The PDK used here is ASAP7 with modified .lib files: the timing, capacitance and power values were changed, while the .lef, .gds and wire RC files are unchanged. All results below are for the modified .lib, and differ from what the original PDK gives.

==> src/rtl/reservation_station.sv <==
// reservation_station
// Tomasulo-style reservation station. Dispatched instructions wait here until
// both source operands are known. While they wait, each missing operand
// watches the common data bus for its producer's tag. The lowest-index entry
// with both operands ready is offered to a single functional unit through a
// valid/ready handshake.
//
// Ports:
//   clock, reset_n                 rising-edge clock, async active-low reset
//   dispatch_*                     new instruction: dest tag, payload, and per
//                                  source a ready flag, producer tag and value
//   full                           every entry occupied; dispatch is ignored
//   cdb_valid/cdb_tag/cdb_value    result broadcast snooped by waiting operands
//   flush                          squash all entries at the next edge
//   issue_valid/issue_ready        handshake toward the functional unit
//   issue_dest_tag/issue_payload/
//   issue_rs1_value/issue_rs2_value  selected entry contents
module reservation_station #(
  parameter int RS_SIZE   = 4,
  parameter int TAG_W     = 3,
  parameter int DATA_W    = 32,
  parameter int PAYLOAD_W = 32
) (
  input  logic                 clock,
  input  logic                 reset_n,
  input  logic                 dispatch_valid,
  input  logic [TAG_W-1:0]     dispatch_dest_tag,
  input  logic [PAYLOAD_W-1:0] dispatch_payload,
  input  logic                 dispatch_rs1_ready,
  input  logic                 dispatch_rs2_ready,
  input  logic [TAG_W-1:0]     dispatch_rs1_tag,
  input  logic [TAG_W-1:0]     dispatch_rs2_tag,
  input  logic [DATA_W-1:0]    dispatch_rs1_value,
  input  logic [DATA_W-1:0]    dispatch_rs2_value,
  output logic                 full,
  input  logic                 cdb_valid,
  input  logic [TAG_W-1:0]     cdb_tag,
  input  logic [DATA_W-1:0]    cdb_value,
  input  logic                 flush,
  output logic                 issue_valid,
  input  logic                 issue_ready,
  output logic [TAG_W-1:0]     issue_dest_tag,
  output logic [PAYLOAD_W-1:0] issue_payload,
  output logic [DATA_W-1:0]    issue_rs1_value,
  output logic [DATA_W-1:0]    issue_rs2_value
);

  localparam int IDX_W = (RS_SIZE > 1) ? $clog2(RS_SIZE) : 1;

  logic [RS_SIZE-1:0]   valid_q;
  logic [RS_SIZE-1:0]   rs1_ready_q;
  logic [RS_SIZE-1:0]   rs2_ready_q;
  logic [TAG_W-1:0]     dest_tag_q  [RS_SIZE];
  logic [PAYLOAD_W-1:0] payload_q   [RS_SIZE];
  logic [TAG_W-1:0]     rs1_tag_q   [RS_SIZE];
  logic [TAG_W-1:0]     rs2_tag_q   [RS_SIZE];
  logic [DATA_W-1:0]    rs1_value_q [RS_SIZE];
  logic [DATA_W-1:0]    rs2_value_q [RS_SIZE];

  logic [RS_SIZE-1:0]   eligible;
  logic [IDX_W-1:0]     alloc_idx;
  logic [IDX_W-1:0]     sel_idx;
  logic                 dispatch_fire;
  logic                 issue_fire;
  logic                 rs1_fwd;
  logic                 rs2_fwd;
  logic                 new_rs1_ready;
  logic                 new_rs2_ready;
  logic [DATA_W-1:0]    new_rs1_value;
  logic [DATA_W-1:0]    new_rs2_value;

  assign full          = &valid_q;
  assign eligible      = valid_q & rs1_ready_q & rs2_ready_q;
  assign issue_valid   = |eligible;
  assign issue_fire    = issue_valid && issue_ready;
  assign dispatch_fire = dispatch_valid && !full;

  // Lowest-index free slot and lowest-index ready entry. Scanning from the
  // top down lets the last hit (lowest index) win. Both use registered state
  // only, so a slot freed by this cycle's issue is not reused until next cycle.
  always_comb begin
    alloc_idx = '0;
    sel_idx   = '0;
    for (int i = RS_SIZE - 1; i >= 0; i--) begin
      if (!valid_q[i]) alloc_idx = IDX_W'(i);
      if (eligible[i]) sel_idx = IDX_W'(i);
    end
  end

  // A source that is still waiting at dispatch can catch its producer on the
  // CDB in the very same cycle; otherwise it would miss the broadcast forever.
  always_comb begin
    rs1_fwd       = !dispatch_rs1_ready && cdb_valid && (cdb_tag == dispatch_rs1_tag);
    rs2_fwd       = !dispatch_rs2_ready && cdb_valid && (cdb_tag == dispatch_rs2_tag);
    new_rs1_ready = dispatch_rs1_ready | rs1_fwd;
    new_rs2_ready = dispatch_rs2_ready | rs2_fwd;
    new_rs1_value = rs1_fwd ? cdb_value : dispatch_rs1_value;
    new_rs2_value = rs2_fwd ? cdb_value : dispatch_rs2_value;
  end

  assign issue_dest_tag  = dest_tag_q[sel_idx];
  assign issue_payload   = payload_q[sel_idx];
  assign issue_rs1_value = rs1_value_q[sel_idx];
  assign issue_rs2_value = rs2_value_q[sel_idx];

  // Entry state. Flush simply drops every valid bit; stale contents are
  // harmless because they are overwritten on the next allocation. The
  // allocated slot is always an invalid one, so it never collides with the
  // wakeup or issue updates of the same entry.
  always_ff @(posedge clock or negedge reset_n) begin
    if (!reset_n) begin
      valid_q     <= '0;
      rs1_ready_q <= '0;
      rs2_ready_q <= '0;
      for (int i = 0; i < RS_SIZE; i++) begin
        dest_tag_q[i]  <= '0;
        payload_q[i]   <= '0;
        rs1_tag_q[i]   <= '0;
        rs2_tag_q[i]   <= '0;
        rs1_value_q[i] <= '0;
        rs2_value_q[i] <= '0;
      end
    end else if (flush) begin
      valid_q <= '0;
    end else begin
      for (int i = 0; i < RS_SIZE; i++) begin
        if (valid_q[i] && !rs1_ready_q[i] && cdb_valid && (cdb_tag == rs1_tag_q[i])) begin
          rs1_ready_q[i] <= 1'b1;
          rs1_value_q[i] <= cdb_value;
        end
        if (valid_q[i] && !rs2_ready_q[i] && cdb_valid && (cdb_tag == rs2_tag_q[i])) begin
          rs2_ready_q[i] <= 1'b1;
          rs2_value_q[i] <= cdb_value;
        end
        if (issue_fire && (sel_idx == IDX_W'(i))) begin
          valid_q[i] <= 1'b0;
        end
        if (dispatch_fire && (alloc_idx == IDX_W'(i))) begin
          valid_q[i]     <= 1'b1;
          dest_tag_q[i]  <= dispatch_dest_tag;
          payload_q[i]   <= dispatch_payload;
          rs1_ready_q[i] <= new_rs1_ready;
          rs2_ready_q[i] <= new_rs2_ready;
          rs1_tag_q[i]   <= dispatch_rs1_tag;
          rs2_tag_q[i]   <= dispatch_rs2_tag;
          rs1_value_q[i] <= new_rs1_value;
          rs2_value_q[i] <= new_rs2_value;
        end
      end
    end
  end

endmodule
==> config.mk <==
export PLATFORM = asap7
export DESIGN_NAME = reservation_station
export DESIGN_NICKNAME = d
export VERILOG_FILES = /design/src/rtl/reservation_station.sv
export SDC_FILE = /design/constraint.sdc
export NUM_CORES = 1
export LEC_CHECK = 0
export BC_NLDM_LIB_FILES = /design/modified/asap7sc7p5t_AO_RVT_FF_nldm_211120.lib /design/modified/asap7sc7p5t_INVBUF_RVT_FF_nldm_220122.lib /design/modified/asap7sc7p5t_OA_RVT_FF_nldm_211120.lib /design/modified/asap7sc7p5t_SIMPLE_RVT_FF_nldm_211120.lib /design/modified/asap7sc7p5t_SEQ_RVT_FF_nldm_220123.lib
export BUFFER_PORTS_ARGS = -buffer_cell BUFx4_ASAP7_75t_R
export CAP_MARGIN = 40
export CORE_ASPECT_RATIO = 1.25
export CORE_MARGIN = 0.5
export CORE_UTILIZATION = 38
export CORNER = BC
export DETAILED_ROUTE_END_ITERATION = 16
export SLEW_MARGIN = 30
export SYNTH_ARGS = -nofsm -noshare
export SYNTH_HDL_FRONTEND = slang
export SYNTH_SLANG_ARGS = --single-unit
==> constraint.sdc <==
# times in ps, capacitances in fF
create_clock -name clock -period 245 [get_ports clock]
set_input_delay 12.25 -clock clock [delete_from_list [all_inputs] [get_ports clock]]
set_output_delay 12.25 -clock clock [all_outputs]
set_load 0.5 [all_outputs]
==> asap7_excerpts/config.mk <==
# Some lines of asap7/config.mk
# A value set with ?= is a default, which the design's own settings replace.
export DONT_USE_CELLS          = *x1p*_ASAP7* *xp*_ASAP7*
export DONT_USE_CELLS          += SDF* ICG*
export MIN_ROUTING_LAYER       ?= M2
export MIN_CLK_ROUTING_LAYER   ?= M4
export MAX_ROUTING_LAYER       ?= M7
==> asap7_excerpts/tech.lef <==
# Some lines of asap7/lef/asap7_tech_1x_201209.lef
LAYER M2
  TYPE ROUTING ;
  DIRECTION HORIZONTAL ;
  WIDTH 0.018 ;
  PITCH 0.045 0.036 ;
END M2
LAYER M3
  TYPE ROUTING ;
  DIRECTION VERTICAL ;
  PITCH 0.036 ;
  WIDTH 0.018 ;
END M3
LAYER M4
  TYPE ROUTING ;
  DIRECTION HORIZONTAL ;
  PITCH 0.048 ;
  WIDTH 0.024 ;
END M4
LAYER M5
  TYPE ROUTING ;
  DIRECTION VERTICAL ;
  PITCH 0.048 ;
  WIDTH 0.024 ;
END M5
LAYER M6
  TYPE ROUTING ;
  DIRECTION HORIZONTAL ;
  PITCH 0.064 ;
  WIDTH 0.032 ;
END M6
LAYER M7
  TYPE ROUTING ;
  DIRECTION VERTICAL ;
  PITCH 0.064 ;
  WIDTH 0.032 ;
  TYPE ROUTING ;
  DIRECTION VERTICAL ;
END M7
# Some lines of asap7/lef/asap7sc7p5t_28_R_1x_220121a.lef
SITE asap7sc7p5t
  CLASS CORE ;
  SIZE 0.054 BY 0.270 ;
END asap7sc7p5t
==> asap7_excerpts/setRC.tcl <==
# Some lines of asap7/setRC.tcl
# kohm/um and fF/um, for estimates until the routed wires are extracted.
set_layer_rc -layer M2 -resistance 4.62311E-02 -capacitance 1.84542E-01
set_layer_rc -layer M3 -resistance 3.63251E-02 -capacitance 1.53955E-01
set_layer_rc -layer M4 -resistance 2.03083E-02 -capacitance 1.89434E-01
set_layer_rc -layer M5 -resistance 1.93005E-02 -capacitance 1.71593E-01
set_layer_rc -layer M6 -resistance 1.18619E-02 -capacitance 1.76146E-01
set_layer_rc -layer M7 -resistance 1.25311E-02 -capacitance 1.47030E-01
set_wire_rc -signal -resistance 3.23151E-02 -capacitance 1.73323E-01
set_wire_rc -clock -resistance 5.13971E-02 -capacitance 1.44549E-01
==> asap7_excerpts/modified/cells.lib <==
/* modified .lib: these are not the original PDK's values */
/* An excerpt, not the whole library; the values are the modified ones that the flow read. Cells:
   for some kinds of gate, the type with the most instances after synthesis of the first run. It
   also covers part of the worst setup path after layout of the first run. Delay tables are given
   for some arcs of that path, cut to the rows and columns near its slews and loads. Of an arc's
   conditions, only those that set its delay on the path are kept. The other tables are samples, cut
   to their first index points. All files have the units and conditions of the first. Everything
   else is left out. */
/* /design/modified/asap7sc7p5t_AO_RVT_FF_nldm_211120.lib (modified) */
library (asap7sc7p5t_AO_RVT_FF_nldm_211120) {
  delay_model : table_lookup;
  capacitive_load_unit (1,ff);
  leakage_power_unit : "1pW";
  time_unit : "1ps";
  voltage_unit : "1V";
  nom_voltage : 0.77;
  lu_table_template (delay_template_7x7_x1) {
    variable_1 : input_net_transition;
    variable_2 : total_output_net_capacitance;
  }
  power_lut_template (power_template_7x7_x1) {
    variable_1 : input_transition_time;
    variable_2 : total_output_net_capacitance;
  }
  cell (AO21x1_ASAP7_75t_R) {
    area : 0.08748;
    leakage_power () {
      value : 154.188;
    }
    pin (Y) {
      direction : output;
      function : "(A1 * A2) + (B)";
      timing () {
        related_pin : "A2";
        timing_sense : positive_unate;
        timing_type : combinational;
        cell_rise (delay_template_7x7_x1) {
          index_1 ("10, 20");
          index_2 ("0.72, 1.44");
          values ( \
            "12.258, 14.2759", \
            "14.1895, 16.2568" \
          );
        }
      }
      internal_power () {
        related_pin : "B";
        when : "(!A1 * !A2)";
        rise_power (power_template_7x7_x1) {
          index_1 ("5, 10");
          index_2 ("0.72, 1.44");
          values ( \
            "0.137019, 0.143465", \
            "0.13044, 0.135744" \
          );
        }
      }
    }
    pin (A1) {
      direction : input;
      capacitance : 0.79361;
      rise_capacitance : 0.79361;
      fall_capacitance : 0.782844;
    }
    pin (A2) {
      direction : input;
      capacitance : 0.811741;
      rise_capacitance : 0.811741;
      fall_capacitance : 0.811521;
    }
    pin (B) {
      direction : input;
      capacitance : 0.812113;
      rise_capacitance : 0.802327;
      fall_capacitance : 0.812113;
    }
  }
}
/* /design/modified/asap7sc7p5t_INVBUF_RVT_FF_nldm_220122.lib (modified) */
library (asap7sc7p5t_INVBUF_RVT_FF_nldm_211120) {
  lu_table_template (delay_template_7x7_x1) {
    variable_1 : input_net_transition;
    variable_2 : total_output_net_capacitance;
  }
  cell (BUFx2_ASAP7_75t_R) {
    area : 0.0729;
    leakage_power () {
      value : 215.707;
    }
    pin (Y) {
      direction : output;
      function : "A";
    }
    pin (A) {
      direction : input;
      capacitance : 0.565501;
      rise_capacitance : 0.565501;
      fall_capacitance : 0.565172;
    }
  }
  cell (BUFx4_ASAP7_75t_R) {
    area : 0.10206;
    pin (Y) {
      direction : output;
      function : "A";
      timing () {
        related_pin : "A";
        timing_sense : positive_unate;
        timing_type : combinational;
        cell_rise (delay_template_7x7_x1) {
          index_1 ("5, 10, 20");
          index_2 ("2.88, 5.76, 11.52");
          values ( \
            "20.2742, 23.2883, 28.3711", \
            "22.027, 25.1132, 30.242", \
            "25.5486, 28.5376, 33.6059" \
          );
        }
      }
    }
    pin (A) {
      direction : input;
      capacitance : 0.570327;
      rise_capacitance : 0.570327;
      fall_capacitance : 0.569859;
    }
  }
  cell (INVx1_ASAP7_75t_R) {
    area : 0.04374;
    leakage_power () {
      value : 44.358;
    }
    pin (Y) {
      direction : output;
      function : "!A";
      timing () {
        related_pin : "A";
        timing_sense : negative_unate;
        timing_type : combinational;
        cell_rise (delay_template_7x7_x1) {
          index_1 ("5, 10");
          index_2 ("0.72, 1.44, 2.88");
          values ( \
            "4.99362, 6.89237, 10.6104", \
            "6.41468, 8.50924, 12.2106" \
          );
        }
      }
    }
    pin (A) {
      direction : input;
      capacitance : 0.704227;
      rise_capacitance : 0.704188;
      fall_capacitance : 0.704227;
    }
  }
}
/* /design/modified/asap7sc7p5t_OA_RVT_FF_nldm_211120.lib (modified) */
library (asap7sc7p5t_OA_RVT_FF_nldm_211120) {
  lu_table_template (delay_template_7x7_x1) {
    variable_1 : input_net_transition;
    variable_2 : total_output_net_capacitance;
  }
  cell (OA21x2_ASAP7_75t_R) {
    area : 0.10206;
    leakage_power () {
      value : 310.19;
    }
    pin (Y) {
      direction : output;
      function : "(A1 * B) + (A2 * B)";
    }
    pin (A1) {
      direction : input;
      capacitance : 0.587439;
      rise_capacitance : 0.579614;
      fall_capacitance : 0.587439;
    }
    pin (A2) {
      direction : input;
      capacitance : 0.616065;
      rise_capacitance : 0.616065;
      fall_capacitance : 0.616;
    }
    pin (B) {
      direction : input;
      capacitance : 0.604505;
      rise_capacitance : 0.604505;
      fall_capacitance : 0.597789;
    }
  }
  cell (OA33x2_ASAP7_75t_R) {
    area : 0.1458;
    pin (Y) {
      direction : output;
      function : "(A1 * B1) + (A1 * B2) + (A1 * B3) + (A2 * B1) + (A2 * B2) + (A2 * B3) + (A3 * B1) + (A3 * B2) + (A3 * B3)";
      timing () {
        related_pin : "A1";
        timing_sense : positive_unate;
        timing_type : combinational;
        when : "(!A2 * !A3 * B1 * B2 * B3)";
        cell_fall (delay_template_7x7_x1) {
          index_1 ("10, 20");
          index_2 ("2.88, 5.76");
          values ( \
            "24.7548, 28.341", \
            "25.9847, 29.5708" \
          );
        }
      }
    }
    pin (A1) {
      direction : input;
      capacitance : 0.549604;
      rise_capacitance : 0.548743;
      fall_capacitance : 0.549604;
    }
    pin (A2) {
      direction : input;
      capacitance : 0.521937;
      rise_capacitance : 0.520735;
      fall_capacitance : 0.521937;
    }
    pin (A3) {
      direction : input;
      capacitance : 0.582865;
      rise_capacitance : 0.582865;
      fall_capacitance : 0.576041;
    }
    pin (B1) {
      direction : input;
      capacitance : 0.582195;
      rise_capacitance : 0.57501;
      fall_capacitance : 0.582195;
    }
    pin (B2) {
      direction : input;
      capacitance : 0.563741;
      rise_capacitance : 0.556498;
      fall_capacitance : 0.563741;
    }
    pin (B3) {
      direction : input;
      capacitance : 0.61644;
      rise_capacitance : 0.61644;
      fall_capacitance : 0.616143;
    }
  }
}
/* /design/modified/asap7sc7p5t_SIMPLE_RVT_FF_nldm_211120.lib (modified) */
library (asap7sc7p5t_SIMPLE_RVT_FF_nldm_250407) {
  lu_table_template (delay_template_7x7) {
    variable_1 : input_net_transition;
    variable_2 : total_output_net_capacitance;
  }
  power_lut_template (power_template_7x7) {
    variable_1 : input_transition_time;
    variable_2 : total_output_net_capacitance;
  }
  cell (AND2x2_ASAP7_75t_R) {
    area : 0.08748;
    cell_leakage_power : 180.037;
    leakage_power () {
      value : 180.037;
    }
    pin (Y) {
      direction : output;
      function : "(A * B)";
      timing () {
        related_pin : "B";
        timing_sense : positive_unate;
        timing_type : combinational;
        cell_fall (delay_template_7x7) {
          index_1 ("20, 40");
          index_2 ("1.44, 2.88, 5.76");
          values ( \
            "18.9573, 21.2077, 25.0868", \
            "23.8154, 26.2081, 30.1852" \
          );
        }
      }
    }
    pin (A) {
      direction : input;
      capacitance : 0.672977;
      rise_capacitance : 0.672977;
      fall_capacitance : 0.659541;
    }
    pin (B) {
      direction : input;
      capacitance : 0.686643;
      rise_capacitance : 0.685605;
      fall_capacitance : 0.686643;
    }
  }
  cell (NAND2x1_ASAP7_75t_R) {
    area : 0.08748;
    cell_leakage_power : 116.106;
    leakage_power () {
      value : 116.106;
    }
    pin (Y) {
      direction : output;
      function : "(!A) + (!B)";
      timing () {
        related_pin : "A";
        timing_sense : negative_unate;
        timing_type : combinational;
        cell_rise (delay_template_7x7) {
          index_1 ("5, 10, 20");
          index_2 ("0.72, 1.44, 2.88");
          values ( \
            "5.11826, 6.43975, 9.00854", \
            "6.20003, 7.52941, 10.1157", \
            "8.11424, 9.69599, 12.3842" \
          );
        }
      }
      internal_power () {
        related_pin : "B";
        rise_power (power_template_7x7) {
          index_1 ("5, 10, 20");
          index_2 ("0.72, 1.44");
          values ( \
            "0.173525, 0.189719", \
            "0.158265, 0.172315", \
            "0.15287, 0.161275" \
          );
        }
      }
    }
    pin (A) {
      direction : input;
      capacitance : 1.17609;
      rise_capacitance : 1.17609;
      fall_capacitance : 1.13939;
    }
    pin (B) {
      direction : input;
      capacitance : 1.1778;
      rise_capacitance : 1.17604;
      fall_capacitance : 1.1778;
    }
  }
  cell (NOR2x1_ASAP7_75t_R) {
    area : 0.08748;
    cell_leakage_power : 61.4697;
    leakage_power () {
      value : 61.4697;
    }
    pin (Y) {
      direction : output;
      function : "(!A * !B)";
      timing () {
        related_pin : "A";
        timing_sense : negative_unate;
        timing_type : combinational;
        cell_rise (delay_template_7x7) {
          index_1 ("5, 10");
          index_2 ("0.72, 1.44");
          values ( \
            "5.56019, 7.10824", \
            "6.55892, 8.15638" \
          );
        }
      }
    }
    pin (A) {
      direction : input;
      capacitance : 1.38359;
      rise_capacitance : 1.33699;
      fall_capacitance : 1.38359;
    }
    pin (B) {
      direction : input;
      capacitance : 1.40232;
      rise_capacitance : 1.40232;
      fall_capacitance : 1.39983;
    }
  }
  cell (OR3x1_ASAP7_75t_R) {
    area : 0.08748;
    cell_leakage_power : 214.78;
    leakage_power () {
      value : 214.78;
    }
    pin (Y) {
      direction : output;
      function : "(A) + (B) + (C)";
    }
    pin (A) {
      direction : input;
      capacitance : 0.843267;
      rise_capacitance : 0.843267;
      fall_capacitance : 0.841682;
    }
    pin (B) {
      direction : input;
      capacitance : 0.791011;
      rise_capacitance : 0.775883;
      fall_capacitance : 0.791011;
    }
    pin (C) {
      direction : input;
      capacitance : 0.833686;
      rise_capacitance : 0.81678;
      fall_capacitance : 0.833686;
    }
  }
  cell (OR3x4_ASAP7_75t_R) {
    area : 0.13122;
    pin (Y) {
      direction : output;
      function : "(A) + (B) + (C)";
      timing () {
        related_pin : "B";
        timing_sense : positive_unate;
        timing_type : combinational;
        cell_fall (delay_template_7x7) {
          index_1 ("10, 20");
          index_2 ("11.52, 23.04, 46.08");
          values ( \
            "38.7704, 46.6515, 60.1626", \
            "40.7635, 48.6565, 62.1861" \
          );
        }
      }
    }
    pin (A) {
      direction : input;
      capacitance : 0.844237;
      rise_capacitance : 0.844237;
      fall_capacitance : 0.84306;
    }
    pin (B) {
      direction : input;
      capacitance : 0.79117;
      rise_capacitance : 0.775718;
      fall_capacitance : 0.79117;
    }
    pin (C) {
      direction : input;
      capacitance : 0.828533;
      rise_capacitance : 0.812268;
      fall_capacitance : 0.828533;
    }
  }
  cell (TIEHIx1_ASAP7_75t_R) {
    area : 0.04374;
    cell_leakage_power : 1.59997;
    leakage_power () {
      value : 1.59997;
    }
    pin (H) {
      direction : output;
      function : "1";
    }
  }
  cell (XOR2x2_ASAP7_75t_R) {
    area : 0.16038;
    cell_leakage_power : 346.984;
    leakage_power () {
      value : 346.984;
    }
    pin (Y) {
      direction : output;
      function : "(A * !B) + (!A * B)";
      timing () {
        related_pin : "A";
        timing_sense : non_unate;
        timing_type : combinational;
        cell_rise (delay_template_7x7) {
          index_1 ("5, 10");
          index_2 ("1.44, 2.88");
          values ( \
            "16.4296, 18.2684", \
            "17.4733, 19.315" \
          );
        }
      }
    }
    pin (A) {
      direction : input;
      capacitance : 1.16512;
      rise_capacitance : 1.0749;
      fall_capacitance : 1.16512;
    }
    pin (B) {
      direction : input;
      capacitance : 1.26564;
      rise_capacitance : 1.26564;
      fall_capacitance : 1.25798;
    }
  }
}
/* /design/modified/asap7sc7p5t_SEQ_RVT_FF_nldm_220123.lib (modified) */
library (asap7sc7p5t_SEQ_RVT_FF_nldm_220123) {
  lu_table_template (delay_template_7x7) {
    variable_1 : input_net_transition;
    variable_2 : total_output_net_capacitance;
  }
  power_lut_template (passive_power_template_7x1) {
    variable_1 : input_transition_time;
  }
  cell (DFFASRHQNx1_ASAP7_75t_R) {
    area : 0.37908;
    leakage_power () {
      value : 514.812;
    }
    pin (QN) {
      direction : output;
      function : "IQN";
      timing () {
        related_pin : "CLK";
        timing_sense : non_unate;
        timing_type : rising_edge;
        cell_fall (delay_template_7x7) {
          index_1 ("5, 10, 20");
          index_2 ("1.44, 2.88");
          values ( \
            "29.9261, 34.5999", \
            "31.0636, 35.7379", \
            "33.1327, 37.8133" \
          );
        }
      }
    }
    pin (CLK) {
      direction : input;
      capacitance : 0.558499;
      rise_capacitance : 0.558499;
      fall_capacitance : 0.558283;
      internal_power () {
        when : "(!D * !RESETN * !SETN * !QN)";
        rise_power (passive_power_template_7x1) {
          index_1 ("5, 10, 20");
          values ( \
            "0.224115, 0.220872, 0.217731" \
          );
        }
      }
    }
    pin (D) {
      direction : input;
      capacitance : 0.692006;
      rise_capacitance : 0.692006;
      fall_capacitance : 0.688767;
    }
    pin (RESETN) {
      direction : input;
      capacitance : 0.891229;
      rise_capacitance : 0.891229;
      fall_capacitance : 0.888336;
    }
    pin (SETN) {
      direction : input;
      capacitance : 1.29255;
      rise_capacitance : 1.28994;
      fall_capacitance : 1.29255;
    }
    ff (IQN,IQNN) {
      clear : "!SETN";
      clocked_on : "CLK";
      next_state : "!D";
      preset : "!RESETN";
    }
  }
}
(results with the modified .lib)
Word level (Yosys, flattened, before mapping)

Cells that the tools add are included.

Input port bits: 148
Output and inout port bits: 101
Register bits after elaboration: 432

Bitwise operators: 6
Magnitude comparators: 1
Equality and inequality tests: 16
Muxes and demuxes: 63
Reduce and logical (&&, ||, !) cells: 77

Operators with widths:

| operator                                                               | count |
|---|---|
| 32-bit two-way mux                                                     | 24 |
| 32-bit binary-select mux with 2-bit select                             | 3 |
| 1-bit logical AND                                                      | 38 |
| 3-bit equality test                                                    | 10 |
| 1-bit two-way mux                                                      | 24 |
| 2-bit AND reduction                                                    | 12 |
| 2-bit two-way mux                                                      | 8 |
| 2-bit nonzero test                                                     | 8 |
| 3-bit nonzero test                                                     | 4 |
| 1-bit logical NOT                                                      | 11 |
| 4-bit bitwise AND                                                      | 2 |
| 2-bit equality test (second input constant)                            | 4 |
| 3-bit binary-select mux with 2-bit select                              | 1 |
| 3-bit two-way mux                                                      | 2 |
| 2-bit by 1-bit equality test with 1-bit output (second input constant) | 2 |
| 2-bit logical NOT                                                      | 2 |
| 4-bit two-way mux                                                      | 1 |
| 4-bit AND reduction                                                    | 1 |
| 4-bit OR reduction                                                     | 1 |
| 3-bit greater-or-equal comparator (second input constant)              | 1 |
| 2-bit NOT with 3-bit output                                            | 1 |
| 1-bit bitwise OR                                                       | 2 |
| 1-bit NOT                                                              | 1 |

Logic depth before layout (Yosys ltp)

Gate-level depths: netlist of the first run.

Depth after elaboration: 11
Depth in mapped cells: 9
Gate-level depth less buffers: 5

Least setup slack after synthesis of the first run

OpenSTA, ideal clock, no wires.

Path kind: register -> output
From: register valid_q[0]
To: output port issue_rs2_value[21]
Cell stages (with the launch flop): 9
Slack: 42.5 ps
Arrival: 190.2 ps
Buffers on the path: 4
Path through: DFFASRHQNx1 BUFx3 OR3x1 AND3x1 BUFx3 BUFx6f BUFx6f AOI21x1 AO21x1

Cells in the longest elaborated chain, start to end: 7

Ends and longest elaborated chain:

| element                                                | line | RTL |
|---|---|---|
| from (decl)                                            | 50   | `logic [RS_SIZE-1:0] valid_q;` |
| from (signal assigned)                                 | 112  | `valid_q <= '0;` |
| from (signal assigned)                                 | 124  | `valid_q <= '0;` |
| from (signal, indexed assignment)                      | 136  | `valid_q[i] <= 1'b0;` |
| 4-bit bitwise AND (2 in series)                        | 73   | `assign eligible = valid_q & rs1_ready_q & rs2_ready_q;` |
| 2-bit two-way mux                                      | 86   | `if (eligible[i]) sel_idx = IDX_W'(i);` |
| 2-bit NOT with 3-bit output (implied by the code)      | 104  | `assign issue_rs2_value = rs2_value_q[sel_idx];` |
| 32-bit binary-select mux with 2-bit select             | 104  |  |
| 32-bit two-way mux (implied by the code) (2 in series) | 104  |  |
| to (decl)                                              | 45   | `output logic [DATA_W-1:0] issue_rs2_value` |

No other way between the ends. The select of a mux whose other input is x is not followed.

Final worst setup path of the first run

From: register rs2_ready_q[3]
To: output port issue_rs2_value[22]

Cells in the longest elaborated chain, start to end: 9

Ends and longest elaborated chain:

| element                                                | line | RTL |
|---|---|---|
| from (decl)                                            | 52   | `logic [RS_SIZE-1:0] rs2_ready_q;` |
| from (signal, indexed assignment)                      | 143  | `rs2_ready_q[i] <= new_rs2_ready;` |
| 4-bit bitwise AND                                      | 73   |  |
| 2-bit two-way mux (4 in series)                        | 86   |  |
| 2-bit NOT with 3-bit output (implied by the code)      | 104  |  |
| 32-bit binary-select mux with 2-bit select             | 104  |  |
| 32-bit two-way mux (implied by the code) (2 in series) | 104  |  |

No other way between the ends. The select of a mux whose other input is x is not followed.

Cells and area after synthesis of the first run, for the excerpt's cell types

Cells by type:

| cell type                     | count | total area (um2) |
|---|---|---|
| DFFASRHQNx1                   | 432   | 163.763 |
| AO21x1                        | 396   | 34.642 |
| NAND2x1                       | 294   | 25.719 |
| NOR2x1                        | 241   | 21.083 |
| OA21x2                        | 193   | 19.698 |
| BUFx2                         | 146   | 10.643 |
| INVx1                         | 119   | 5.205 |
| AND2x2                        | 101   | 8.835 |
| OR3x1                         | 70    | 6.124 |
| XOR2x2                        | 16    | 2.566 |
| OA33x2                        | 3     | 0.437 |
| TIEHIx1                       | 1     | 0.044 |
| types not in the excerpt (20) | 632   | 77.726 |
| total                         | 2644  | 376.485 |

Slew, load and delay along the final worst setup path of the first run

With extracted wires. A load is pins plus wire; the timer also models wire resistance, so a delay can differ from the table's value at that load.

Path kind: register -> output
Launch clock arrival: 86.7 ps

Arc by arc:

| cell type   | arc       | edge in and out | wire delay to the input (ps) | slew at the input (ps) | fanout | output load (fF) | cell delay (ps) |
|---|---|---|---|---|---|---|---|
| DFFASRHQNx1 | CLK to QN | rise to fall    | 0.0                          | 18.6                   | 2      | 2.06             | 34.8 |
| OA33x2      | A1 to Y   | fall to fall    | 0.1                          | 17.0                   | 5      | 5.06             | 27.9 |
| OR3x4       | B to Y    | fall to fall    | 1.0                          | 17.3                   | 9      | 23.38            | 45.1 |
| BUFx12f     | A to Y    | fall to fall    | 7.9                          | 45.9                   | 15     | 14.66            | 25.2 |
| AND2x2      | B to Y    | fall to fall    | 9.2                          | 32.2                   | 1      | 1.71             | 22.3 |
| AOI21x1     | B to Y    | fall to rise    | 0.1                          | 8.7                    | 1      | 0.86             | 8.0 |
| AO21x1      | A2 to Y   | rise to rise    | 0.1                          | 13.5                   | 1      | 0.98             | 13.7 |
| BUFx4       | A to Y    | rise to rise    | 0.1                          | 8.8                    | 1      | 0.78             | 19.4 |

Arrival: 301.5 ps
Data required time: 232.7 ps
Slack: -68.8 ps

(results with the modified .lib)
==> impl_summary.txt, run 1 <==
----------------------------------------------------
[Run status]
  Status ... finished, violations left
  Violations in the final reports ... setup timing

[Die]
  Core box area ... 986 um2
  Die area ... 1060 um2
  Effective utilization at floorplan ... 38.2%
  Die Y ... 36.2 um
  Die boundary width ... around 29 um
  Row count ... between 100 and 150
  Number of ports placed on the die boundary ... 249

[Clocking]
  TritonCTS buffer count ... 26
  Maximum root-to-sink buffer count ... 3
  Htree depth ... 1
  Clk slew on worst S/H paths ... 21 ps
  Clock sink total ... between 400 and 500
  CTS Root Buffer Type ... BUFx8
  Insertion delay to the later sink of the worst-skew pair ... a little under 90 ps
  CTS tree ... built

[Global routing]
  Maximum number of pins on one net before global-route repair ... just over 80
  Global route overflow ... 0
  Via count of the first global-routing pass ... 29,000
  Total global-route track usage ... roughly an eighth
  Global-route wire length before repair ... 16.6 mm

[Worst setup path]
  Startpoint type of the worst setup path ... flop
  Largest fanout on the critical path ... 15
  Critical path start-end classification ... flop to output port
  Signal arrival time at the worst endpoint ... 302 ps
  Flop2flop setup slack ... -14 ps
  Data required time at the worst endpoint ... 233 ps
  Setup crit end kind ... output port

[Min path]
  Min-delay worst type ... input port to async pin

[Power]
  Total power per unit cell area ... 15,900 nW/um2
  IR Drop Worst-Case VDD ... 7680 uV
  Leakage ... 0.666 uW
  Overall power consumption ... 8000 uW

[Route]
  Routed wire length per instance ... 2.54 um
  DRC violation count after routing ... 0
  Via/cell ratio ... 7.33
  Detailed-router iteration count before antenna repair ... 4
  First-iteration detailed-routing DRC count ... 604
  Post-route ant nets ... 0
  Drt total wl ... 11.2 mm
  Vias after detailed routing ... 32,200

[Layout]
  Synth-to-layout area growth ... 33.9%
  Inserted Diodes ... 0
  Number of nets in the layout ... about 4,200
  Final non-filler cell total ... 4,397
  Share of post-route cells with drive strength above 1 ... between 40% and 50%
  Register area ... 164 um2
  Filler Cells Inserted ... about 5,000
  Area of the multi-input gates ... 187 um2

[Timing]
  Count of final setup violators ... 115
  Final hold violations ... 0
  Worst slew margin relative to its limit ... 31.8%
  Pin slew with the least headroom to its limit ... 218 ps
  Worst Hold Slack ... 1.48 ps
  Number of max-slew violations in the final report ... 0
  Max Clock Freq ... 3.19 GHz
  Final Skew ... 10.4 ps
  Setup repair after global routing missed its margin ... yes
  Time the worst path needs with I/O delays and setup ... roughly 310 ps
  Share of the clock period used by the worst path after layout ... 128%
  Post-route setup slack ... -68.8 ps

[Job]
  Number of max-capacitance violations reported ... 0

[Placement]
  Global placer's final weighted congestion ... 0.580
  Placed cells ... 3,528
  Count of input and output buffers ... 248
  Worst slack at placement ... 8.30 ps
  HPWL reported at the end of detailed placement ... 6.93 mm

[Yosys]
  Unique cell type count in the Yosys netlist ... 32
  Flip-flop and latch count after synthesis ... between 400 and 500
  Top cell type's share of synthesized area ... 43.5%
  Sequential area share after synthesis ... 43.5%
  Avg Synthesized Cell Area ... around 0.14 um2
  Number of warning messages in the yosys log ... 1
  Most used flip-flop cell after synthesis ... DFFASRHQNx1
  Post-synth top cells ... 432 x DFFASRHQNx1, 396 x AO21x1, 294 x NAND2x1
  Gate count after technology mapping ... ~2,600
  Most common cell in the synthesized netlist ... DFFASRHQNx1
  Top cells by area, synth ... DFFASRHQNx1 43%, AO21x1 9.2%, AOI21x1 7.2%
  Post-synth ARST share ... 100%
  Library cell with the largest summed area after synthesis ... DFFASRHQNx1
  Combined area of all synthesized cells ... 376 um2

----------------------------------------------------
## cell usage in the layout, fill, tap and decap left out, drive strengths merged
cell type,instances
OR5,3
OR2,4
AOI22,135
AOI21,233
BUF,1244
XNOR2,14
CKINVDC,2
INV,131
OA31,2
TIEHI,432
NOR2,243
AND2,101
NOR3,2
NAND2,294
AO21,396
AND5,7
XOR2,16
OR3,72
AO221,1
DFFASRHQN,432
OA211,99
OR4,6
OA33,3
OA21,193
AND4,1
OAI21,1
AND3,4
## per-layer routing
| metal | vias up | wire length (um) | track usage (%) |
|---|---|---|---|
| M7 | - | 9 | 0 |
| M6 | 2 | 7 | 0 |
| M5 | 4 | 272 | 2.27 |
| M4 | 230 | 1210 | 2.11 |
| M3 | 2349 | 5790 | 26.8 |
| M2 | 18300 | 3900 | 28.6 |
| M1 | 11400 | - | - |
## final timing paths
kind / from / end / cells after the start
min in group clock: dispatch_rs2_ready / rs2_ready_q[3] / 6
max in group asynchronous: reset_n / rs2_ready_q[2] / 7
setup reg to reg: valid_q[1] / payload_q[6] / 6
hold reg to reg: rs2_value_q[103] / rs2_value_q[103] / 1
hold / removal: reset_n / rs2_value_q[40] / 5
setup / recovery: rs2_ready_q[3] / issue_rs2_value[22] / 7
## area by class of cell
type | instances | share of cell area, %
Timing Repair Buffer | 1209 | 21.6
Tap cell | 326 | 1.89
Sequential cell | 432 | 32.5
Inverter | 120 | 1.05
Tie cell | 432 | 3.75
Clock inverter | 13 | 0.283
Multi-Input combinational cell | 1830 | 37.2
Clock buffer | 35 | 1.78
## flip-flops by register name, indices dropped and copies added, names as in the netlist
| register | flops |
|---|---|
| dest_tag_q | 12 |
| payload_q | 128 |
| rs1_ready_q | 4 |
| rs1_tag_q | 12 |
| rs1_value_q | 128 |
| rs2_ready_q | 4 |
| rs2_tag_q | 12 |
| rs2_value_q | 128 |
| valid_q | 4 |
## where the power goes
group | total [uW] | switching (uW) | internal [uW] | leakage, uW
registers | 2710 | 555 | 2160 | 0.144
clock network | 1850 | 1080 | 766 | 0.0229
logic | 3430 | 1500 | 1930 | 0.499
## timing repair
item / CTS / global route
gates resized for setup: 95 / 130
hold buffers: 721 / 41
pin swaps: 12 / 20
endpoints found under the setup margin: 99 / 148
cloned: 11 / 10
hold endpoints to repair: 568 / 92
setup buffers: 14 / 22
## worst max-delay path, stage by stage (launching register included)
cell and delay (ps):
DFFASRHQNx1 35, OA33x2 28, OR3x4 45, BUFx12f 25
AND2x2 22, AOI21x1 8, AO21x1 14, BUFx4 19
## per-stage QoR
stage                     area (um2)  setup TNS [ps]  util, %
final                            504           -6018     51.1
after global routing             504           -6998     51.1
after CTS                        493           -5933     50.0
after detailed placement         424               0     43.0
after global placement           424               0     43.0
after floorplan                  395               0        -
## cells by family (layout without fill, tap and decap cells)
logic type / after synthesis / in the layout / synth area share (%)
compound gates: 1063 / 1063 / 30.2
simple gates: 734 / 737 / 17.4
flops: 432 / 432 / 43.5
buf+inv: 384 / 1377 / 7.55
xor+xnor: 30 / 30 / 1.28
other cells: 1 / 432 / 0.0116
(Power assumes the default switching activity.)
==> run 2: changes to the inputs <==
==> constraint.sdc (replaced) <==
# times in ps, capacitances in fF
create_clock -name clock -period 330 [get_ports clock]
set_input_delay 16.5 -clock clock [delete_from_list [all_inputs] [get_ports clock]]
set_output_delay 16.5 -clock clock [all_outputs]
set_load 0.5 [all_outputs]
(results with the modified .lib)
==> impl_summary.txt, run 2 (synthesized netlist as in run 1, its figures left out) <==
----------------------------------------------------
[Layout]
  Number of nets in the layout ... 4,123 (was 4,199)
  Highest-count cells in the layout ignoring fill and taps ... 759 x BUFx2, 432 x DFFASRHQNx1, 432 x TIEHIx1, 394 x AO21x1, 294 x NAND2x1 (was 766 x BUFx2, 432 x DFFASRHQNx1, 432 x TIEHIx1, 388 x AO21x1, 294 x NAND2x1)
  Area of the multi-input gates ... 186 um2 (was 187 um2)
  Register area ... 164 um2 (unchanged)
  Share of post-route cells with drive strength above 1 ... 40.7% (was 42.4%)
  Synth-to-layout area growth ... 30.0% (was 33.9%)
  Inserted Diodes ... 0 (unchanged)
  Filler Cells Inserted ... 4,952 (was 4,864)
  Commonest non-fill, non-tap cell in the layout ... BUFx2 (unchanged)
  Registers with the most flip-flops ... payload_q (128), rs1_value_q (128), rs2_value_q (128) (unchanged)

[Min path]
  Min-delay worst type ... input port to flop (was input port to async pin)
  Hold wc startpoint ... cdb_value[0]

[Global routing]
  Via count of the first global-routing pass ... 28,700 (was 29,000)
  M2 routing resource usage after global routing ... 27.6% (was 28.6%)
  Global route overflow ... 0 (unchanged)
  M4 track demand over resource in global routing ... 2.08% (was 2.11%)
  Total global-route track usage ... 12.1% (was 12.3%)
  Maximum number of pins on one net before global-route repair ... 70 (was 83)
  M3 routing resource usage after global routing ... 26.7% (was 26.8%)
  Busiest grt layer ... M2 (unchanged)
  Global-route wire length before repair ... 16.3 mm (was 16.6 mm)

[Worst setup path]
  Setup crit end kind ... output port (unchanged)
  Startpoint of the most critical setup path ... rs2_ready_q[3] (unchanged)
  Startpoint type of the worst setup path ... flop (unchanged)
  Critical path start-end classification ... flop to output port (unchanged)
  Signal arrival time at the worst endpoint ... 308 ps (was 302 ps)
  Data required time at the worst endpoint ... 314 ps (was 233 ps)
  Largest fanout on the critical path ... 19 (was 15)
  Launch point of the worst reg-to-reg path ... valid_q[0] (was valid_q[1])

[Power]
  Logic pwr share ... 42.8% (was 42.9%)
  Sw power ... 2260 uW (was 3140 uW)
  IR Drop Worst-Case VDD ... 6560 uV (was 7680 uV)
  Overall power consumption ... 5780 uW (was 8000 uW)
  Total internal power ... 3520 uW (was 4860 uW)
  Switching part of the total power ... 39.1% (was 39.3%)
  Share of total power in the clock network ... 22.6% (was 23.1%)
  Portion of total power attributed to sequential cells ... 34.7% (was 33.9%)
  Leakage ... 0.622 uW (was 0.666 uW)
  Total power per unit cell area ... 11,800 nW/um2 (was 15,900 nW/um2)

[Clocking]
  Insertion delay to the later sink of the worst-skew pair ... 89 ps (was 88 ps)
  CTS tree ... built (unchanged)
  TritonCTS buffer count ... 25 (was 26)
  Clk slew on worst S/H paths ... 20 ps (was 21 ps)
  Maximum root-to-sink buffer count ... 3 (unchanged)
  Htree depth ... 1 (unchanged)
  Clock sink total ... 432 (unchanged)
  CTS Root Buffer Type ... BUFx8 (unchanged)

[Timing]
  Count of final setup violators ... 0 (was 115)
  Setup repair after global routing missed its margin ... yes (unchanged)
  Worst slew margin relative to its limit ... 8.91% (was 31.8%)
  Final Skew ... 9.89 ps (was 10.4 ps)
  Post-route setup slack ... 5.15 ps (was -68.8 ps)
  Worst Hold Slack ... 4.72 ps (was 1.48 ps)
  Max Clock Freq ... approximately 3.1 GHz
  Pin slew with the least headroom to its limit ... 291 ps (was 218 ps)
  Number of max-slew violations in the final report ... 0 (unchanged)
  Share of the clock period used by the worst path after layout ... 98.4%
  Final hold violations ... 0 (unchanged)
  Time the worst path needs with I/O delays and setup ... 325 ps

[Route]
  Via/cell ratio ... 7.30 (was 7.33)
  First-iteration detailed-routing DRC count ... 575 (was 604)
  Detailed-router iteration count before antenna repair ... 4 (unchanged)
  Routed wire length per instance ... 2.53 um (was 2.54 um)
  Post-route ant nets ... 0 (unchanged)
  DRC violation count after routing ... 0 (unchanged)
  Drt total wl ... 10.9 mm (was 11.2 mm)
  Vias after detailed routing ... 31,500 (was 32,200)

[Die]
  Die boundary width ... 29.2 um (unchanged)
  Effective utilization at floorplan ... 38.2% (unchanged)
  Die area ... 1060 um2 (unchanged)
  Die Y ... 36.2 um (unchanged)
  Core box area ... 986 um2 (unchanged)
  Number of ports placed on the die boundary ... 249 (unchanged)
  Row count ... 130 (unchanged)

[Placement]
  Count of input and output buffers ... 248 (unchanged)
  Global placer's final weighted congestion ... 0.557 (was 0.580)
  HPWL reported at the end of detailed placement ... 6.68 mm (was 6.93 mm)
  Worst slack at placement ... 51.7 ps (was 8.30 ps)

[Job]
  Number of max-capacitance violations reported ... 0 (unchanged)

[Run status]
  Status ... finished, final reports clean (was finished, violations left)

----------------------------------------------------
run 2: changes by cell type in the layout (fill, tap and decap cells not counted), moves of 16 or more:
cell,delta
AND2x2,+16
AND2x4,-16
BUFx12f,-17
BUFx3,-18
BUFx4,+82
BUFx4f,-82
BUFx6f,-41
run 2: stage by stage:
stage | area [um2] | setup TNS [ps] | std cells | util [%]
floorplan | 395 | 0 | 3075 | -
global placement | 418 | 0 | 3476 | 42.4
detailed placement | 419 | 0 | 3479 | 42.5
CTS | 483 | 0 | 4250 | 49.0
global route | 489 | -45.8 | 4315 | 49.6
finish | 489 | 0 | 4315 | 49.6
run 2: final timing paths:
kind                                       to  slack [ps]  cells past startpoint
hold / removal                rs1_value_q[64]           5                      5
max in group asynchronous     rs2_value_q[90]         224                      5
setup / recovery           issue_rs1_value[6]           5                      7
min in group asynchronous     rs1_value_q[65]          16                      5
hold reg to reg               rs1_value_q[94]          34                      2
setup reg to reg             rs2_value_q[123]          33                      8
run 2: repair_timing:
action                                  4_1_cts  5_1_grt
hold buffers                                709       47
hold endpoints to repair                    534       63
setup buffers                                15       12
pin swaps                                     4        4
endpoints found under the setup margin       99       87
cloned                                        6        6
run 2: layout make-up:
type / instances / area share, %
clock buffers: 34 / 1.73
flip-flops and latches: 432 / 33.5
well taps: 326 / 1.94
tie cells: 432 / 3.86
inverters: 120 / 1.08
repair buffers: 1131 / 19.7
multi-input cells: 1833 / 38.0
clock inverters: 7 / 0.167
run 2: metal layers:
metal / share of wire, % / wire length, um / up-vias
M1: - / - / 11200
M2: 35 / 3810 / 17900
M3: 53 / 5740 / 2094
M4: 10 / 1120 / 226
M5: 2.2 / 244 / 0
M6: 0 / 0 / 0
M7: 0 / 0 / -
run 2: power groups by stage:
stage	logic, uW	clock network, uW	registers [uW]
CTS	2420	1320	2000
detailed placement	2200	0	2040
finish	2470	1300	2000
global placement	2180	0	2030
floorplan	1770	0	1990
global route	2580	1370	2030
run 2: critical path: stages, from the launching register on:
cell and delay, ps:
DFFASRHQNx1 38, OA33x2 31, INVx1 17, AND3x4 38, BUFx12f 26, AOI21x1 11
AO21x1 14, BUFx4 20
==> run 3: changes to the inputs <==
--- a/config.mk
+++ b/config.mk
@@ -5,6 +5,7 @@
 export SDC_FILE = /design/constraint.sdc
 export NUM_CORES = 1
 export LEC_CHECK = 0
+export ABC_AREA = 1
 export BC_NLDM_LIB_FILES = /design/modified/asap7sc7p5t_AO_RVT_FF_nldm_211120.lib /design/modified/asap7sc7p5t_INVBUF_RVT_FF_nldm_220122.lib /design/modified/asap7sc7p5t_OA_RVT_FF_nldm_211120.lib /design/modified/asap7sc7p5t_SIMPLE_RVT_FF_nldm_211120.lib /design/modified/asap7sc7p5t_SEQ_RVT_FF_nldm_220123.lib
 export BUFFER_PORTS_ARGS = -buffer_cell BUFx4_ASAP7_75t_R
 export CAP_MARGIN = 40
(results with the modified .lib)
==> impl_summary.txt, run 3 <==
----------------------------------------------------
[Yosys]
  Flip-flop and latch count after synthesis ... 432 (unchanged)
  Top cells by area, synth ... DFFASRHQNx1 33%, NAND3x1 23%, NAND2x1 14% (was DFFASRHQNx1 43%, AO21x1 9.2%, AOI21x1 7.2%)
  Post-synth ARST share ... 100% (unchanged)
  Post-synth top cells ... 796 x NAND2x1, 726 x NAND3x1, 615 x INVx1 (was 432 x DFFASRHQNx1, 396 x AO21x1, 294 x NAND2x1)
  Number of warning messages in the yosys log ... 1 (unchanged)
  Sequential area share after synthesis ... 32.8% (was 43.5%)
  Gate count after technology mapping ... 3,781 (was 2,644)
  Combined area of all synthesized cells ... 499 um2 (was 376 um2)
  Most used flip-flop cell after synthesis ... DFFASRHQNx1 (unchanged)
  Unique cell type count in the Yosys netlist ... 29 (was 32)
  Top cell type's share of synthesized area ... 32.8% (was 43.5%)
  Library cell with the largest summed area after synthesis ... DFFASRHQNx1 (unchanged)
  Avg Synthesized Cell Area ... 0.132 um2 (was 0.142 um2)
  Most common cell in the synthesized netlist ... NAND2x1 (was DFFASRHQNx1)

[Worst setup path]
  CP endpoint ... issue_payload[31] (was issue_rs1_value[6])
  Flop2flop setup slack ... 40 ps (was 33 ps)
  Critical Path, Cell by Cell ... OR3x4 -> BUFx3 -> BUFx12f -> NAND3x1 -> NAND3x2 -> NAND2x1 -> BUFx4 (was OA33x2 -> INVx1 -> AND3x4 -> BUFx12f -> AOI21x1 -> AO21x1 -> BUFx4)
  Number of cells on the worst reg-to-reg path ... 12 (was 8)
  Launch point of the worst reg-to-reg path ... valid_q[1] (was valid_q[0])
  Critical path start-end classification ... flop to output port (unchanged)
  Startpoint type of the worst setup path ... flop (unchanged)
  Signal arrival time at the worst endpoint ... 336 ps (was 308 ps)
  Startpoint of the most critical setup path ... rs1_ready_q[0] (was rs2_ready_q[3])
  Largest fanout on the critical path ... 55 (was 19)
  Setup crit end kind ... output port (unchanged)
  Data required time at the worst endpoint ... 314 ps (about the same)
  Delay of the slowest cell on the worst path ... 41 ps (was 38 ps)
  Reg-to-reg endpoint ... rs2_value_q[83] (was rs2_value_q[123])
  Slowest cell on the critical path ... NAND3x1 (was AND3x4)

[Layout]
  Register area ... 164 um2 (unchanged)
  Commonest non-fill, non-tap cell in the layout ... NAND2x1 (was BUFx2)
  Inserted Diodes ... 0 (unchanged)
  Final non-filler cell total ... 5,471 (was 4,315)
  Share of post-route cells with drive strength above 1 ... 28.3% (was 40.7%)
  Area of the multi-input gates ... 290 um2 (was 186 um2)
  Registers with the most flip-flops ... payload_q (128), rs1_value_q (128), rs2_value_q (128) (unchanged)
  Filler Cells Inserted ... 6,862 (was 4,952)
  Synth-to-layout area growth ... 24.9% (was 30.0%)
  Number of nets in the layout ... 5,227 (was 4,123)
  Final core area utilization ... 47.9% (was 49.6%)
  Highest-count cells in the layout ignoring fill and taps ... 791 x NAND2x1, 705 x BUFx2, 685 x NAND3x1, 611 x INVx1 (was 759 x BUFx2, 432 x DFFASRHQNx1, 432 x TIEHIx1, 394 x AO21x1, 294 x NAND2x1)

[Global routing]
  Global-route wire length before repair ... 20.5 mm (was 16.3 mm)
  Total global-route track usage ... 12.0% (was 12.1%)
  Via count of the first global-routing pass ... 34,400 (was 28,700)
  Global route overflow ... 0 (unchanged)
  Maximum number of pins on one net before global-route repair ... 86 (was 70)

[Placement]
  Worst slack at placement ... 33.4 ps (was 51.7 ps)
  HPWL reported at the end of detailed placement ... 9.30 mm (was 6.68 mm)
  Count of input and output buffers ... 248 (unchanged)
  Global placer's final weighted congestion ... 0.574 (was 0.557)
  Placed cells ... 4,669 (was 3,479)

[Power]
  IR Drop Worst-Case VDD ... 5350 uV (was 6560 uV)
  Leakage ... 0.759 uW (was 0.622 uW)
  Total power per unit cell area ... 10,700 nW/um2 (was 11,800 nW/um2)

[Die]
  Number of ports placed on the die boundary ... 249 (unchanged)
  Die Y ... 41.5 um (was 36.2 um)
  Die area ... 1390 um2 (was 1060 um2)
  Effective utilization at floorplan ... 38.3% (was 38.2%)
  Core box area ... 1300 um2 (was 986 um2)
  Row count ... 149 (was 130)
  Die boundary width ... 33.4 um (was 29.2 um)

[Clocking]
  TritonCTS buffer count ... 26 (was 25)
  Clk slew on worst S/H paths ... 17 ps (was 20 ps)
  Insertion delay to the later sink of the worst-skew pair ... 91 ps (was 89 ps)
  Clock sink total ... 432 (unchanged)
  CTS tree ... built (unchanged)
  CTS Root Buffer Type ... BUFx8 (unchanged)
  Maximum root-to-sink buffer count ... 3 (unchanged)
  Htree depth ... 1 (unchanged)

[Timing]
  Post-route setup slack ... -22.2 ps (was 5.15 ps)
  Final hold violations ... 0 (unchanged)
  Worst slew margin relative to its limit ... 31.7% (was 8.91%)
  Accumulated negative setup slack ... -303 ps (was 0 ps)
  Setup repair after global routing missed its margin ... yes (unchanged)
  Pin slew with the least headroom to its limit ... 219 ps (was 291 ps)
  Share of the clock period used by the worst path after layout ... 107% (was 98.4%)
  Number of max-slew violations in the final report ... 0 (unchanged)
  Max Clock Freq ... 2.84 GHz (was 3.08 GHz)
  Time the worst path needs with I/O delays and setup ... 352 ps (was 325 ps)
  Final Skew ... 11.2 ps (was 9.89 ps)
  Count of final setup violators ... 29 (was 0)

[Route]
  DRC violation count after routing ... 0 (unchanged)
  Drt total wl ... 14.1 mm (was 10.9 mm)
  Routed wire length per instance ... 2.58 um (was 2.53 um)
  Vias after detailed routing ... 37,900 (was 31,500)
  Post-route ant nets ... 0 (unchanged)
  First-iteration detailed-routing DRC count ... 588 (was 575)
  Detailed-router iteration count before antenna repair ... 4 (unchanged)
  Via/cell ratio ... 6.93 (was 7.30)

[Job]
  Number of max-capacitance violations reported ... 0 (unchanged)

[Run status]
  Violations in the final reports ... setup timing
  Status ... finished, violations left (was finished, final reports clean)

[Min path]
  Min-delay worst type ... input port to flop (unchanged)

----------------------------------------------------
## run 3: changes by cell type after synthesis, moves of 46 or more
cell	previous run	this run
OAI21x1	1	109
NAND2x1	294	796
AOI21x1	233	320
OA211x2	99	0
INVx1	119	615
NAND3x1	0	726
AND2x2	101	0
OR3x1	70	1
AOI22x1	135	0
AO21x1	396	2
BUFx2	146	192
## run 3: logic make-up after synthesis
kind of cell / after synthesis / synth area share (%)
AND/OR/NAND/NOR: 1802 / 42.3
AO/OA/AOI/OAI: 602 / 13.6
other: 1 / 0.00877
XOR/XNOR: 34 / 1.09
flip-flops: 432 / 32.8
buffers and inverters: 910 / 10.2
## run 3: worst min-delay path by stage
stage / from / depth (start not counted) / to
floorplan: reset_n / 0 / dest_tag_q[0]
global placement: reset_n / 1 / payload_q[9]
detailed placement: reset_n / 1 / payload_q[9]
CTS: dispatch_rs1_value[9] / 8 / rs1_value_q[73]
global route: dispatch_payload[24] / 6 / payload_q[56]
finish: dispatch_rs1_value[21] / 7 / rs1_value_q[85]
## run 3: area by class of cell
cell class                      instances  area share, %
Sequential cell                       432           26.3
Tap cell                              373           1.75
Multi-Input combinational cell       2439           46.5
Timing Repair Buffer                 1128           16.4
Clock inverter                         11          0.194
Clock buffer                           36           1.41
Inverter                              618           4.38
Timing Repair inverter                  2         0.0281
Tie cell                              432           3.03
## run 3: through the flow
step | area, um2 | hold slack (ps) | power, uW
after floorplan | 518 | 3.99 | 4370
after global placement | 544 | 31.5 | 4950
after detailed placement | 547 | 30.6 | 4970
after CTS | 612 | 0.0149 | 6590
after global routing | 623 | 0.134 | 6910
final | 623 | 4.55 | 6670
## run 3: layer usage
layer	up-vias	share of wire, %	wire, um	global-route usage, %
M7	-	0.0071	1	0
M5	4	1.3	189	1.20
M6	4	0	0	0
M2	21700	38	5370	29.5
M1	13900	-	-	-
M3	2155	51	7180	25.2
M4	192	9.8	1390	2.13
## run 3: timing repair
action,in CTS,in global routing
setup endpoints to repair,99,91
setup buffers,15,26
cloned,3,9
pin swaps,8,37
hold buffers,699,1
hold endpoints to repair,628,1
## run 3: report_power, final
part / internal (uW) / total, uW / switching, uW
combinational: 1230 / 3140 / 1900
clock: 560 / 1390 / 829
sequential: 1660 / 2150 / 492
total: 3450 / 6670 / 3220
## run 3: critical path, delay by kind of cell, from the launching register on
family / cells / cell delay, ps
buffers and inverters: 3 / 58
flip-flops: 1 / 34
AND/OR/NAND/NOR: 4 / 88
